## config.mk

```make
export PLATFORM = ihp-sg13g2
export DESIGN_NAME = stopwatch_ctrl
export DESIGN_NICKNAME = d
export VERILOG_FILES = /design/src/rtl/stopwatch_pkg.sv /design/src/rtl/bcd_to_7seg.sv /design/src/rtl/stopwatch_ctrl.sv
export SDC_FILE = /design/constraint.sdc
export NUM_CORES = 1
export LEC_CHECK = 0
export ABC_AREA = 1
export BUFFER_PORTS_ARGS = -buffer_cell sg13g2_buf_2
export CELL_PAD_IN_SITES_DETAIL_PLACEMENT = 0
export CELL_PAD_IN_SITES_GLOBAL_PLACEMENT = 2
export CORE_MARGIN = 17
export CORE_UTILIZATION = 26
export CTS_BUF_LIST = sg13g2_buf_8 sg13g2_buf_16
export CTS_CLUSTER_SIZE = 7
export DETAILED_ROUTE_END_ITERATION = 7
export PLACE_DENSITY = 0.57
export SLEW_MARGIN = 20
export SYNTH_ARGS = -nofsm -noshare
export SYNTH_HDL_FRONTEND = slang
export SYNTH_SLANG_ARGS = --single-unit
```

## constraint.sdc

```tcl
create_clock -name clk_in -period 2.6 [get_ports clk_in]
set_input_delay 0.52 -clock clk_in [delete_from_list [all_inputs] [get_ports clk_in]]
set_output_delay 0.52 -clock clk_in [all_outputs]
set_load 0.02 [all_outputs]
```

## src/rtl/stopwatch_pkg.sv

```systemverilog
// Shared definitions for the stopwatch controller: state encoding, BCD
// digit limits, the time-of-count record and the 7-segment glyph table.
package stopwatch_pkg;

   // Controller states. Kept as plain 2-bit constants so older code that
   // compares against raw values keeps working.
   localparam logic [1:0] ST_IDLE  = 2'd0;
   localparam logic [1:0] ST_RUN   = 2'd1;
   localparam logic [1:0] ST_PAUSE = 2'd2;
   localparam logic [1:0] ST_LAP   = 2'd3;

   // Largest value each BCD digit may hold before it rolls over.
   localparam logic [3:0] TENTHS_MAX   = 4'd9;
   localparam logic [3:0] SEC_ONES_MAX = 4'd9;
   localparam logic [3:0] SEC_TENS_MAX = 4'd5;
   localparam logic [3:0] MINUTES_MAX  = 4'd9;

   // Elapsed time as M:SS.d, one BCD nibble per displayed digit.
   typedef struct packed {
      logic [3:0] minutes;
      logic [3:0] sec_tens;
      logic [3:0] sec_ones;
      logic [3:0] tenths;
   } bcd_time_t;

   localparam bcd_time_t TIME_ZERO = '0;

   // Segment patterns, bit order {g,f,e,d,c,b,a}, active-high.
   localparam logic [6:0] SEG_0     = 7'b0111111;
   localparam logic [6:0] SEG_1     = 7'b0000110;
   localparam logic [6:0] SEG_2     = 7'b1011011;
   localparam logic [6:0] SEG_3     = 7'b1001111;
   localparam logic [6:0] SEG_4     = 7'b1100110;
   localparam logic [6:0] SEG_5     = 7'b1101101;
   localparam logic [6:0] SEG_6     = 7'b1111101;
   localparam logic [6:0] SEG_7     = 7'b0000111;
   localparam logic [6:0] SEG_8     = 7'b1111111;
   localparam logic [6:0] SEG_9     = 7'b1101111;
   localparam logic [6:0] SEG_BLANK = 7'b0000000;

   // Advance a time value by one tenth, rippling carries upward. The
   // minutes digit wraps silently, so 9:59.9 becomes 0:00.0.
   function automatic bcd_time_t bcd_time_inc(input bcd_time_t t);
      bcd_time_t r;
      r = t;
      if (t.tenths != TENTHS_MAX) begin
         r.tenths = t.tenths + 4'd1;
      end else begin
         r.tenths = 4'd0;
         if (t.sec_ones != SEC_ONES_MAX) begin
            r.sec_ones = t.sec_ones + 4'd1;
         end else begin
            r.sec_ones = 4'd0;
            if (t.sec_tens != SEC_TENS_MAX) begin
               r.sec_tens = t.sec_tens + 4'd1;
            end else begin
               r.sec_tens = 4'd0;
               if (t.minutes != MINUTES_MAX) begin
                  r.minutes = t.minutes + 4'd1;
               end else begin
                  r.minutes = 4'd0;
               end
            end
         end
      end
      return r;
   endfunction

endpackage

```

## src/rtl/bcd_to_7seg.sv

```systemverilog
// Combinational BCD-to-7-segment decoder. Codes 10-15 never occur in a
// valid count and are shown as a blank digit.
module bcd_to_7seg
   import stopwatch_pkg::*;
(
   input  logic [3:0] bcd,
   output logic [6:0] seg
);

   // Table lookup of the glyph for one digit.
   always_comb begin
      seg = SEG_BLANK;
      case (bcd)
         4'd0:    seg = SEG_0;
         4'd1:    seg = SEG_1;
         4'd2:    seg = SEG_2;
         4'd3:    seg = SEG_3;
         4'd4:    seg = SEG_4;
         4'd5:    seg = SEG_5;
         4'd6:    seg = SEG_6;
         4'd7:    seg = SEG_7;
         4'd8:    seg = SEG_8;
         4'd9:    seg = SEG_9;
         default: seg = SEG_BLANK;
      endcase
   end

endmodule

```

## src/rtl/stopwatch_ctrl.sv

```systemverilog
// Stopwatch controller: start/stop and lap/clear keys drive a four-state
// FSM, a BCD M:SS.d counter advances on 0.1 s ticks, and a four-digit
// multiplexed 7-segment display is scanned from a 1 kHz strobe.
// dbg_state mirrors the FSM state register for observation.
module stopwatch_ctrl
   import stopwatch_pkg::*;
(
   input  logic       clk_in,
   input  logic       rst,
   input  logic       clk_1kHz,
   input  logic       clk_10Hz,
   input  logic       key_start,
   input  logic       key_lap,
   output logic [3:0] digit_sel,
   output logic [6:0] seg_data,
   output logic       seg_dp,
   output logic       running,
   output logic [1:0] dbg_state
);

   // Previous samples for rising-edge detection.
   logic prev_1khz;
   logic prev_10hz;
   logic prev_start;
   logic prev_lap;

   // One-cycle pulses on each input's rising edge.
   logic scan_pulse;
   logic tick_pulse;
   logic start_pulse;
   logic lap_pulse;

   logic [1:0] state;
   logic [1:0] state_nxt;
   bcd_time_t  count_q;
   bcd_time_t  count_nxt;
   bcd_time_t  lap_q;
   bcd_time_t  lap_nxt;
   bcd_time_t  disp_time;
   logic [3:0] digit_bcd;

   assign scan_pulse  = clk_1kHz  & ~prev_1khz;
   assign tick_pulse  = clk_10Hz  & ~prev_10hz;
   assign start_pulse = key_start & ~prev_start;
   assign lap_pulse   = key_lap   & ~prev_lap;

   // Next-state, count and lap-capture logic. The tick is judged against
   // the registered state, so a tick landing on a transition cycle still
   // counts if the old state was counting. Start wins over lap.
   always_comb begin
      state_nxt = state;
      count_nxt = count_q;
      lap_nxt   = lap_q;

      if (tick_pulse && (state == ST_RUN || state == ST_LAP)) begin
         count_nxt = bcd_time_inc(count_q);
      end

      if (start_pulse) begin
         case (state)
            ST_IDLE:  state_nxt = ST_RUN;
            ST_RUN:   state_nxt = ST_PAUSE;
            ST_LAP:   state_nxt = ST_PAUSE;
            ST_PAUSE: state_nxt = ST_RUN;
            default:  state_nxt = ST_IDLE;
         endcase
      end else if (lap_pulse) begin
         case (state)
            ST_RUN: begin
               state_nxt = ST_LAP;
               lap_nxt   = count_q;
            end
            ST_LAP: begin
               state_nxt = ST_RUN;
            end
            ST_PAUSE: begin
               state_nxt = ST_IDLE;
               count_nxt = TIME_ZERO;
            end
            default: begin
               state_nxt = state;
            end
         endcase
      end
   end

   // State, counter, lap register, edge history and scan position.
   always_ff @(posedge clk_in) begin
      if (rst) begin
         state      <= ST_IDLE;
         count_q    <= TIME_ZERO;
         lap_q      <= TIME_ZERO;
         prev_1khz  <= 1'b0;
         prev_10hz  <= 1'b0;
         prev_start <= 1'b0;
         prev_lap   <= 1'b0;
         digit_sel  <= 4'b0001;
      end else begin
         state      <= state_nxt;
         count_q    <= count_nxt;
         lap_q      <= lap_nxt;
         prev_1khz  <= clk_1kHz;
         prev_10hz  <= clk_10Hz;
         prev_start <= key_start;
         prev_lap   <= key_lap;
         if (scan_pulse) begin
            digit_sel <= {digit_sel[2:0], digit_sel[3]};
         end
      end
   end

   // Frozen lap time is shown only while in LAP.
   assign disp_time = (state == ST_LAP) ? lap_q : count_q;

   // Pick the BCD nibble for the digit currently being scanned.
   always_comb begin
      digit_bcd = 4'hF;
      case (digit_sel)
         4'b0001: digit_bcd = disp_time.tenths;
         4'b0010: digit_bcd = disp_time.sec_ones;
         4'b0100: digit_bcd = disp_time.sec_tens;
         4'b1000: digit_bcd = disp_time.minutes;
         default: digit_bcd = 4'hF;
      endcase
   end

   bcd_to_7seg u_dec (
      .bcd (digit_bcd),
      .seg (seg_data)
   );

   // Decimal point sits after the seconds-ones digit.
   assign seg_dp    = (digit_sel == 4'b0010);
   assign running   = (state == ST_RUN) || (state == ST_LAP);
   assign dbg_state = state;

endmodule

```

==> out/qor.csv, run 1 <==
metric,value,unit
antenna_cells,0,
synth_warnings,1,
overflow,0,
wl_metal3,4340,µm
syn_area,4350,µm²
syn_inst,328,
fin_cells,410,
dr_total_vias,2180,
synth.distinct_cells,23,
place_hpwl,7130,µm
dieArea,26700,µm²
status,"complete, no violations",
setup_tns,0,ns
ioPinCount,21,
p_per_area,299,nW/µm²
cts_hold_buf,0,
antenna_found_initial,0,
setup_violations,0,
hold_path.class,flip-flop to flip-flop,
cp.required,2.08,ns
slew_headroom,85.8,%
io_buffer_count,20,
grt_pass1_vias,2254,
worstSetupStartpointType,flip-flop,
core-area,16000,µm²
postCtsSetupRepairBufs,0,
cts_tree,built,
drc,0,
drt_iter0_markers,118,
grt_pass1_wl,14000,µm
wl_per_cell,21.5,µm
routed_wl,8820,µm
ctsResizeCount,0,
ant_nets,0,
fin_nets,412,
cts-buffers-inserted,9,
rows,33,
avgSynthCellArea,13.3,µm²
clk_pin_slew_worst_paths,0.03,ns
min_path_cells,2,
cts-root-buf,buf_8,
placed_cells,395,
viasPerCell,5.32,
critical_path_arrival,1.76,ns
die_x,163,µm
dieHeight,163,µm
max_freq,0.438,GHz
critPathCaptureType,primary output,
crit_fanout,8,
post-place-ws,0.480,ns
area_delta_synth_final,17.4,%
wl_metal4,197,µm
tightest_slew,0.355,ns
nFillCells,1129,
finClkSkew,0.00478,ns
maxCapViolCount,0,
ir_worst_vdd,4.77,mV
period_minus_slack,2.28,ns
finalMaxSlewViolations,0,
period_share,87.9,%
wl_metal2,4290,µm
reg2regPathDepth,9,
grt_start_max_net_pins,9,
final_layout_size_suffix_gt1_share,8.78,%
rsz0062_at_grt,false,
synth-seq-area-share,47.3,%
clock_sinks,42,
h-tree-depth,3,
grtUsageTotal,4.82,%
gp_congestion,0.436,
drtPass1Iterations,4,
drv_fanout,0,
start_util,27.1,%
leakage,690,nW
num_tap_cells,0,
worst_slack,0.316,ns
cts_buffer_depth,2,
timing_worst_setup_path_type,flip-flop to primary output,
clock_latency,0.17,ns
synth_seq_cells,42,
finalHoldViolations,0,
==> sequential cells by signal, summed over array words and instances, names as in the netlist <==
name / flops
prev_start: 1
digit_sel: 4
dbg_state: 2
prev_10hz: 1
lap_q: 16
prev_1khz: 1
count_q: 16
prev_lap: 1
==> final cells by class <==
type / instances / area, µm² / area share, %
clock inverters: 6 / 32.7 / 0.640
inverters: 48 / 263 / 5.15
flip-flops and latches: 42 / 2060 / 40.3
multi-input cells: 229 / 1950 / 38.2
tie cells: 42 / 305 / 5.97
clock buffers: 9 / 212 / 4.16
repair buffers: 34 / 283 / 5.54
==> worst max-delay path, cell delays in order, from the launching register on <==
cell	delay, ns
dfrbpq_1	0.25
nand2_1	0.15
buf_1	0.17
buf_1	0.16
nand2_1	0.06
o21ai_1	0.07
nand2_1	0.05
nand3_1	0.10
nor2b_1	0.13
nand3_1	0.24
o21ai_1	0.09
buf_2	0.12
==> cell families (layout without fill, tap and decap cells) <==
family / count (synthesis) / count (layout) / share of synthesized area, %
other: 1 / 42 / 0.167
DFF: 42 / 42 / 47.3
xor gates and xnor gates: 4 / 4 / 1.34
AOI/OAI and AO/OA: 66 / 66 / 13.8
and+or+nand+nor: 159 / 159 / 29.8
buffers and inverters: 56 / 97 / 7.60
==> per-layer routing <==
layer | part of all wire, % | track usage [%]
Metal3 | 49 | 8.43
Metal4 | 2.2 | 0.0685
Metal2 | 49 | 11.0
Metal5 | 0 | 0
==> where the power goes <==
group          total [W]  switching, W  internal (W)
logic           0.000174      0.000116     0.0000572
registers       0.000908    0.00000961      0.000899
clock network   0.000444      0.000182      0.000261
total            0.00153      0.000308       0.00122
==> per-stage QoR <==
step / util [%] / power (W) / cell area (µm²) / hold slack (ns)
after detailed placement: 30.3 / 0.00109 / 4860 / 0.278
after CTS: 31.8 / 0.00155 / 5110 / 0.289
after global placement: 30.3 / 0.00110 / 4860 / 0.280
after global routing: 31.8 / 0.00160 / 5110 / 0.306
after floorplan: - / 0.00103 / 4640 / 0.266
final: 31.8 / 0.00153 / 5110 / 0.289
==> cell usage in the layout (no fill, tap or decap), drive strengths merged <==
| cell type | synthesis | routed |
|---|---|---|
| nand2 | 70 | 70 |
| inv | 48 | 54 |
| buf | 8 | 43 |
| dfrbpq | 42 | 42 |
| tiehi | 1 | 42 |
| a21oi | 35 | 35 |
| nor2 | 35 | 35 |
| o21ai | 31 | 31 |
| nand3 | 19 | 19 |
| nor3 | 17 | 17 |
| nor2b | 6 | 6 |
| nand2b | 4 | 4 |
| xnor2 | 4 | 4 |
| and2 | 3 | 3 |
| nand4 | 2 | 2 |
| nor4 | 2 | 2 |
| and3 | 1 | 1 |
==> synthesized netlist by cell type (all sizes together) <==
| library cell | instances | area, µm² |
|---|---|---|
| a21oi | 35 | 318 |
| and2 | 3 | 27.2 |
| and3 | 1 | 12.7 |
| buf | 8 | 67.1 |
| dfrbpq | 42 | 2060 |
| inv | 48 | 263 |
| nand2 | 70 | 515 |
| nand2b | 4 | 36.3 |
| nand3 | 19 | 172 |
| nand4 | 2 | 21.8 |
| nor2 | 35 | 258 |
| nor2b | 6 | 54.4 |
| nor3 | 17 | 176 |
| nor4 | 2 | 21.8 |
| o21ai | 31 | 281 |
| tiehi | 1 | 7.26 |
| xnor2 | 4 | 58.1 |
==> path summary, 6_finish.rpt <==
| check | from | to | slack (ns) |
|---|---|---|---|
| hold reg to reg | lap_q[9] | lap_q[9] | 0.29 |
| setup / recovery | dbg_state[1] | seg_data[5] | 0.32 |
| hold / removal | lap_q[9] | lap_q[9] | 0.29 |
| setup reg to reg | dbg_state[0] | count_q[15] | 0.99 |
Note: power is estimated with default switching activity, not from simulation.
==> run 2, diff against run 1 <==
--- a/config.mk
+++ b/config.mk
@@ -14,7 +14,7 @@
 export CTS_BUF_LIST = sg13g2_buf_8 sg13g2_buf_16
 export CTS_CLUSTER_SIZE = 7
 export DETAILED_ROUTE_END_ITERATION = 7
-export PLACE_DENSITY = 0.57
+export PLACE_DENSITY = 0.6
 export SLEW_MARGIN = 20
 export SYNTH_ARGS = -nofsm -noshare
 export SYNTH_HDL_FRONTEND = slang
==> constraint.sdc (replaced) <==
create_clock -name clk_in -period 2.05 [get_ports clk_in]
set_input_delay 0.41 -clock clk_in [delete_from_list [all_inputs] [get_ports clk_in]]
set_output_delay 0.41 -clock clk_in [all_outputs]
set_load 0.02 [all_outputs]
==> run 2 against run 1 <==
  * Largest cell class unchanged
  * Clock-buffer cell count stayed put
  * Global-route usage is 0.10 points higher
  * Largest power group unchanged
  * Final area is 2.8% higher
  * Via count is 0.69% higher
  * Non-clock buffer count is 8 higher
==> out/qor.csv, run 2 (same netlist as run 1, synthesis figures left out) <==
metric,value,unit,change
cp.required,1.64,ns,was 2.08 ns
cts-buffers-inserted,9,,unchanged
tightest_slew,0.310,ns,was 0.355 ns
slowest_delay,0.23,ns,was 0.25 ns
pwr-share-seq,58.7,%,was 59.5%
worst_slack,0.186,ns,was 0.316 ns
reg2regPathDepth,9,,unchanged
multi_input_area,2000,µm²,was 1950 µm²
area_delta_synth_final,20.8,%,was 17.4%
dieArea,26700,µm²,unchanged
period_minus_slack,1.86,ns,
antenna_cells,0,,unchanged
overflow,0,,unchanged
grt_start_max_net_pins,9,,unchanged
rows,33,,unchanged
final_layout_size_suffix_gt1_share,14.4,%,was 8.78%
hold_path.class,flip-flop to flip-flop,,unchanged
viasPerCell,5.25,,was 5.32
internal_power,0.00156,W,was 0.00122 W
p_sw,0.000408,W,was 0.000308 W
cts_hold_buf,0,,unchanged
nFillCells,1138,,was 1129
path_cells,"nand2_2, inv_1, nand2_1, a21oi_1, nor2_1, nor2b_2, buf_1, o21ai_1, nand2_1, nand2_1, nand2_1, buf_2",,"was nand2_1, buf_1, buf_1, nand2_1, o21ai_1, nand2_1, nand3_1, nor2b_1, nand3_1, o21ai_1, buf_2"
h-tree-depth,3,,unchanged
ant_nets,0,,unchanged
gp_congestion,0.436,,unchanged
critPathCaptureType,primary output,,unchanged
clk_pin_slew_worst_paths,0.03,ns,about the same
start_util,27.1,%,unchanged
post-place-ws,0.152,ns,was 0.480 ns
path_depth,12,,was 11
slew_headroom,87.6,%,was 85.8%
worstSetupStartpointType,flip-flop,,unchanged
final_common_cell,nand2_1,,unchanged
ir_worst_vdd,2.22,mV,was 4.77 mV
timing_worst_setup_path_type,flip-flop to primary output,,unchanged
clock_latency,0.17,ns,about the same
drt_iter0_markers,104,,was 118
drtPass1Iterations,4,,unchanged
crit_start,dbg_state[1],,unchanged
setup_violations,0,,unchanged
finClkSkew,0.00372,ns,was 0.00478 ns
reg.largest.list,"count_q (16), lap_q (16), digit_sel (4)",,unchanged
grtUsageTotal,4.92,%,was 4.82%
cts-root-buf,buf_8,,unchanged
cts_buffer_depth,2,,unchanged
dpl_cell_area,4880,µm²,was 4860 µm²
r2r-start,dbg_state[0],,unchanged
drv_fanout,0,,unchanged
dieHeight,163,µm,unchanged
finalMaxSlewViolations,0,,unchanged
register_area,2070,µm²,was 2060 µm²
r2r_slack,0.48,ns,was 0.99 ns
max_freq,0.536,GHz,
cts_tree,built,,unchanged
pwr-share-clk,29.1,%,about the same
crit_end,seg_data[3],,was seg_data[5]
grt_pass1_wl,14600,µm,was 14000 µm
status,"complete, no violations",,unchanged
grt_pass1_vias,2337,,was 2254
worstReg2RegEnd,count_q[15],,unchanged
core-area,16000,µm²,unchanged
critPathTopFamily,simple AND/OR/NAND/NOR gates,,unchanged
drc,0,,unchanged
wl_per_cell,21.5,µm,about the same
num_tap_cells,0,,unchanged
crit_fanout,8,,unchanged
die_x,163,µm,unchanged
critical_path_arrival,1.45,ns,was 1.76 ns
layout_common_cells,"63 x nand2_1, 51 x inv_1, 42 x tiehi",,"was 68 x nand2_1, 53 x inv_1, 42 x dfrbpq_1, 42 x tiehi, 35 x a21oi_1"
ioPinCount,21,,unchanged
design_area,5250,µm²,was 5110 µm²
placed_cells,398,,was 395
crit_buf_inv,3,,unchanged
critPathSlowestCell,dfrbpq_2,,was dfrbpq_1
routed_wl,9000,µm,was 8820 µm
crit_top_cell,nand2_1,,unchanged
place_hpwl,7200,µm,was 7130 µm
swShare,20.7,%,was 20.2%
antenna_found_initial,0,,unchanged
leakage,679,nW,was 690 nW
dr_total_vias,2195,,was 2180
p_per_area,375,nW/µm²,was 299 nW/µm²
pwr-share-comb,12.2,%,was 11.4%
maxCapViolCount,0,,unchanged
fin_cells,418,,was 410
period_share,90.9,%,
finalHoldViolations,0,,unchanged
clock_sinks,42,,unchanged
fin_nets,420,,was 412
io_buffer_count,20,,unchanged
==> run 2: cell types whose count changed in the layout (fill, tap and decap cells not counted), moves of 2 or more <==
cell	change
nor2b_1	-2
nand2_1	-5
inv_1	-2
dfrbpq_1	-5
inv_2	+2
nor2_2	+5
buf_4	+3
nor2b_2	+2
buf_1	+4
nand2_2	+5
nor2_1	-5
dfrbpq_2	+5
==> run 2: worst min-delay path by stage <==
stage,start,end,slack [ns],cells after the start
3_3_place_gp,lap_q[3],lap_q[3],0.28,2
3_5_place_dp,lap_q[3],lap_q[3],0.28,2
6_report,lap_q[3],lap_q[3],0.29,2
4_1_cts,lap_q[3],lap_q[3],0.29,2
2_1_floorplan,lap_q[9],lap_q[9],0.27,2
5_1_grt,lap_q[13],lap_q[13],0.31,2
==> run 2: layout make-up <==
class	instances	area share (%)
Multi-Input combinational cell	229	38.1
Timing Repair Buffer	42	6.95
Clock inverter	6	0.622
Tie cell	42	5.81
Clock buffer	9	4.04
Sequential cell	42	39.4
Inverter	48	5.08
==> run 2: stage by stage <==
step / hold WS [ns] / total power (W) / utilization, % / setup TNS [ns]
after global placement: 0.278 / 0.00139 / 30.4 / 0
after CTS: 0.291 / 0.00197 / 32.0 / 0
after detailed placement: 0.281 / 0.00139 / 30.4 / 0
final: 0.289 / 0.00197 / 32.7 / 0
after global routing: 0.309 / 0.00206 / 32.7 / -0.0114
after floorplan: 0.266 / 0.00131 / - / 0
==> run 2: worst register-to-register path: stages, from the launching register on <==
cell,delay (ns)
dfrbpq_1,0.20
buf_2,0.14
nand2_2,0.07
nor3_2,0.17
nand4_1,0.29
nor3_2,0.19
nand4_1,0.21
nand2_1,0.08
nand2_1,0.05
nor2_1,0.05
==> run 2: power by group through the flow <==
stage	clock network [W]	logic, W	registers, W
after detailed placement	0	0.000225	0.00116
after floorplan	0	0.000143	0.00116
after global routing	0.000626	0.000280	0.00116
after CTS	0.000595	0.000226	0.00115
after global placement	0	0.000227	0.00116
final	0.000573	0.000241	0.00115
==> run 2: per-layer routing <==
metal / global-route usage (%) / wire (µm) / share of wire, % / vias up
Metal1: - / - / - / 1221
Metal5: 0 / 0 / 0 / -
Metal4: 0 / 92 / 1.0 / 0
Metal2: 11.7 / 4700 / 52 / 952
Metal3: 8.28 / 4210 / 47 / 22
==> run 2: timing repair <==
action | 4_1_cts | 5_1_grt
resized for setup | 1 | 22
pin swaps | 0 | 2
setup endpoints to repair | 7 | 7
setup buffers | 0 | 5
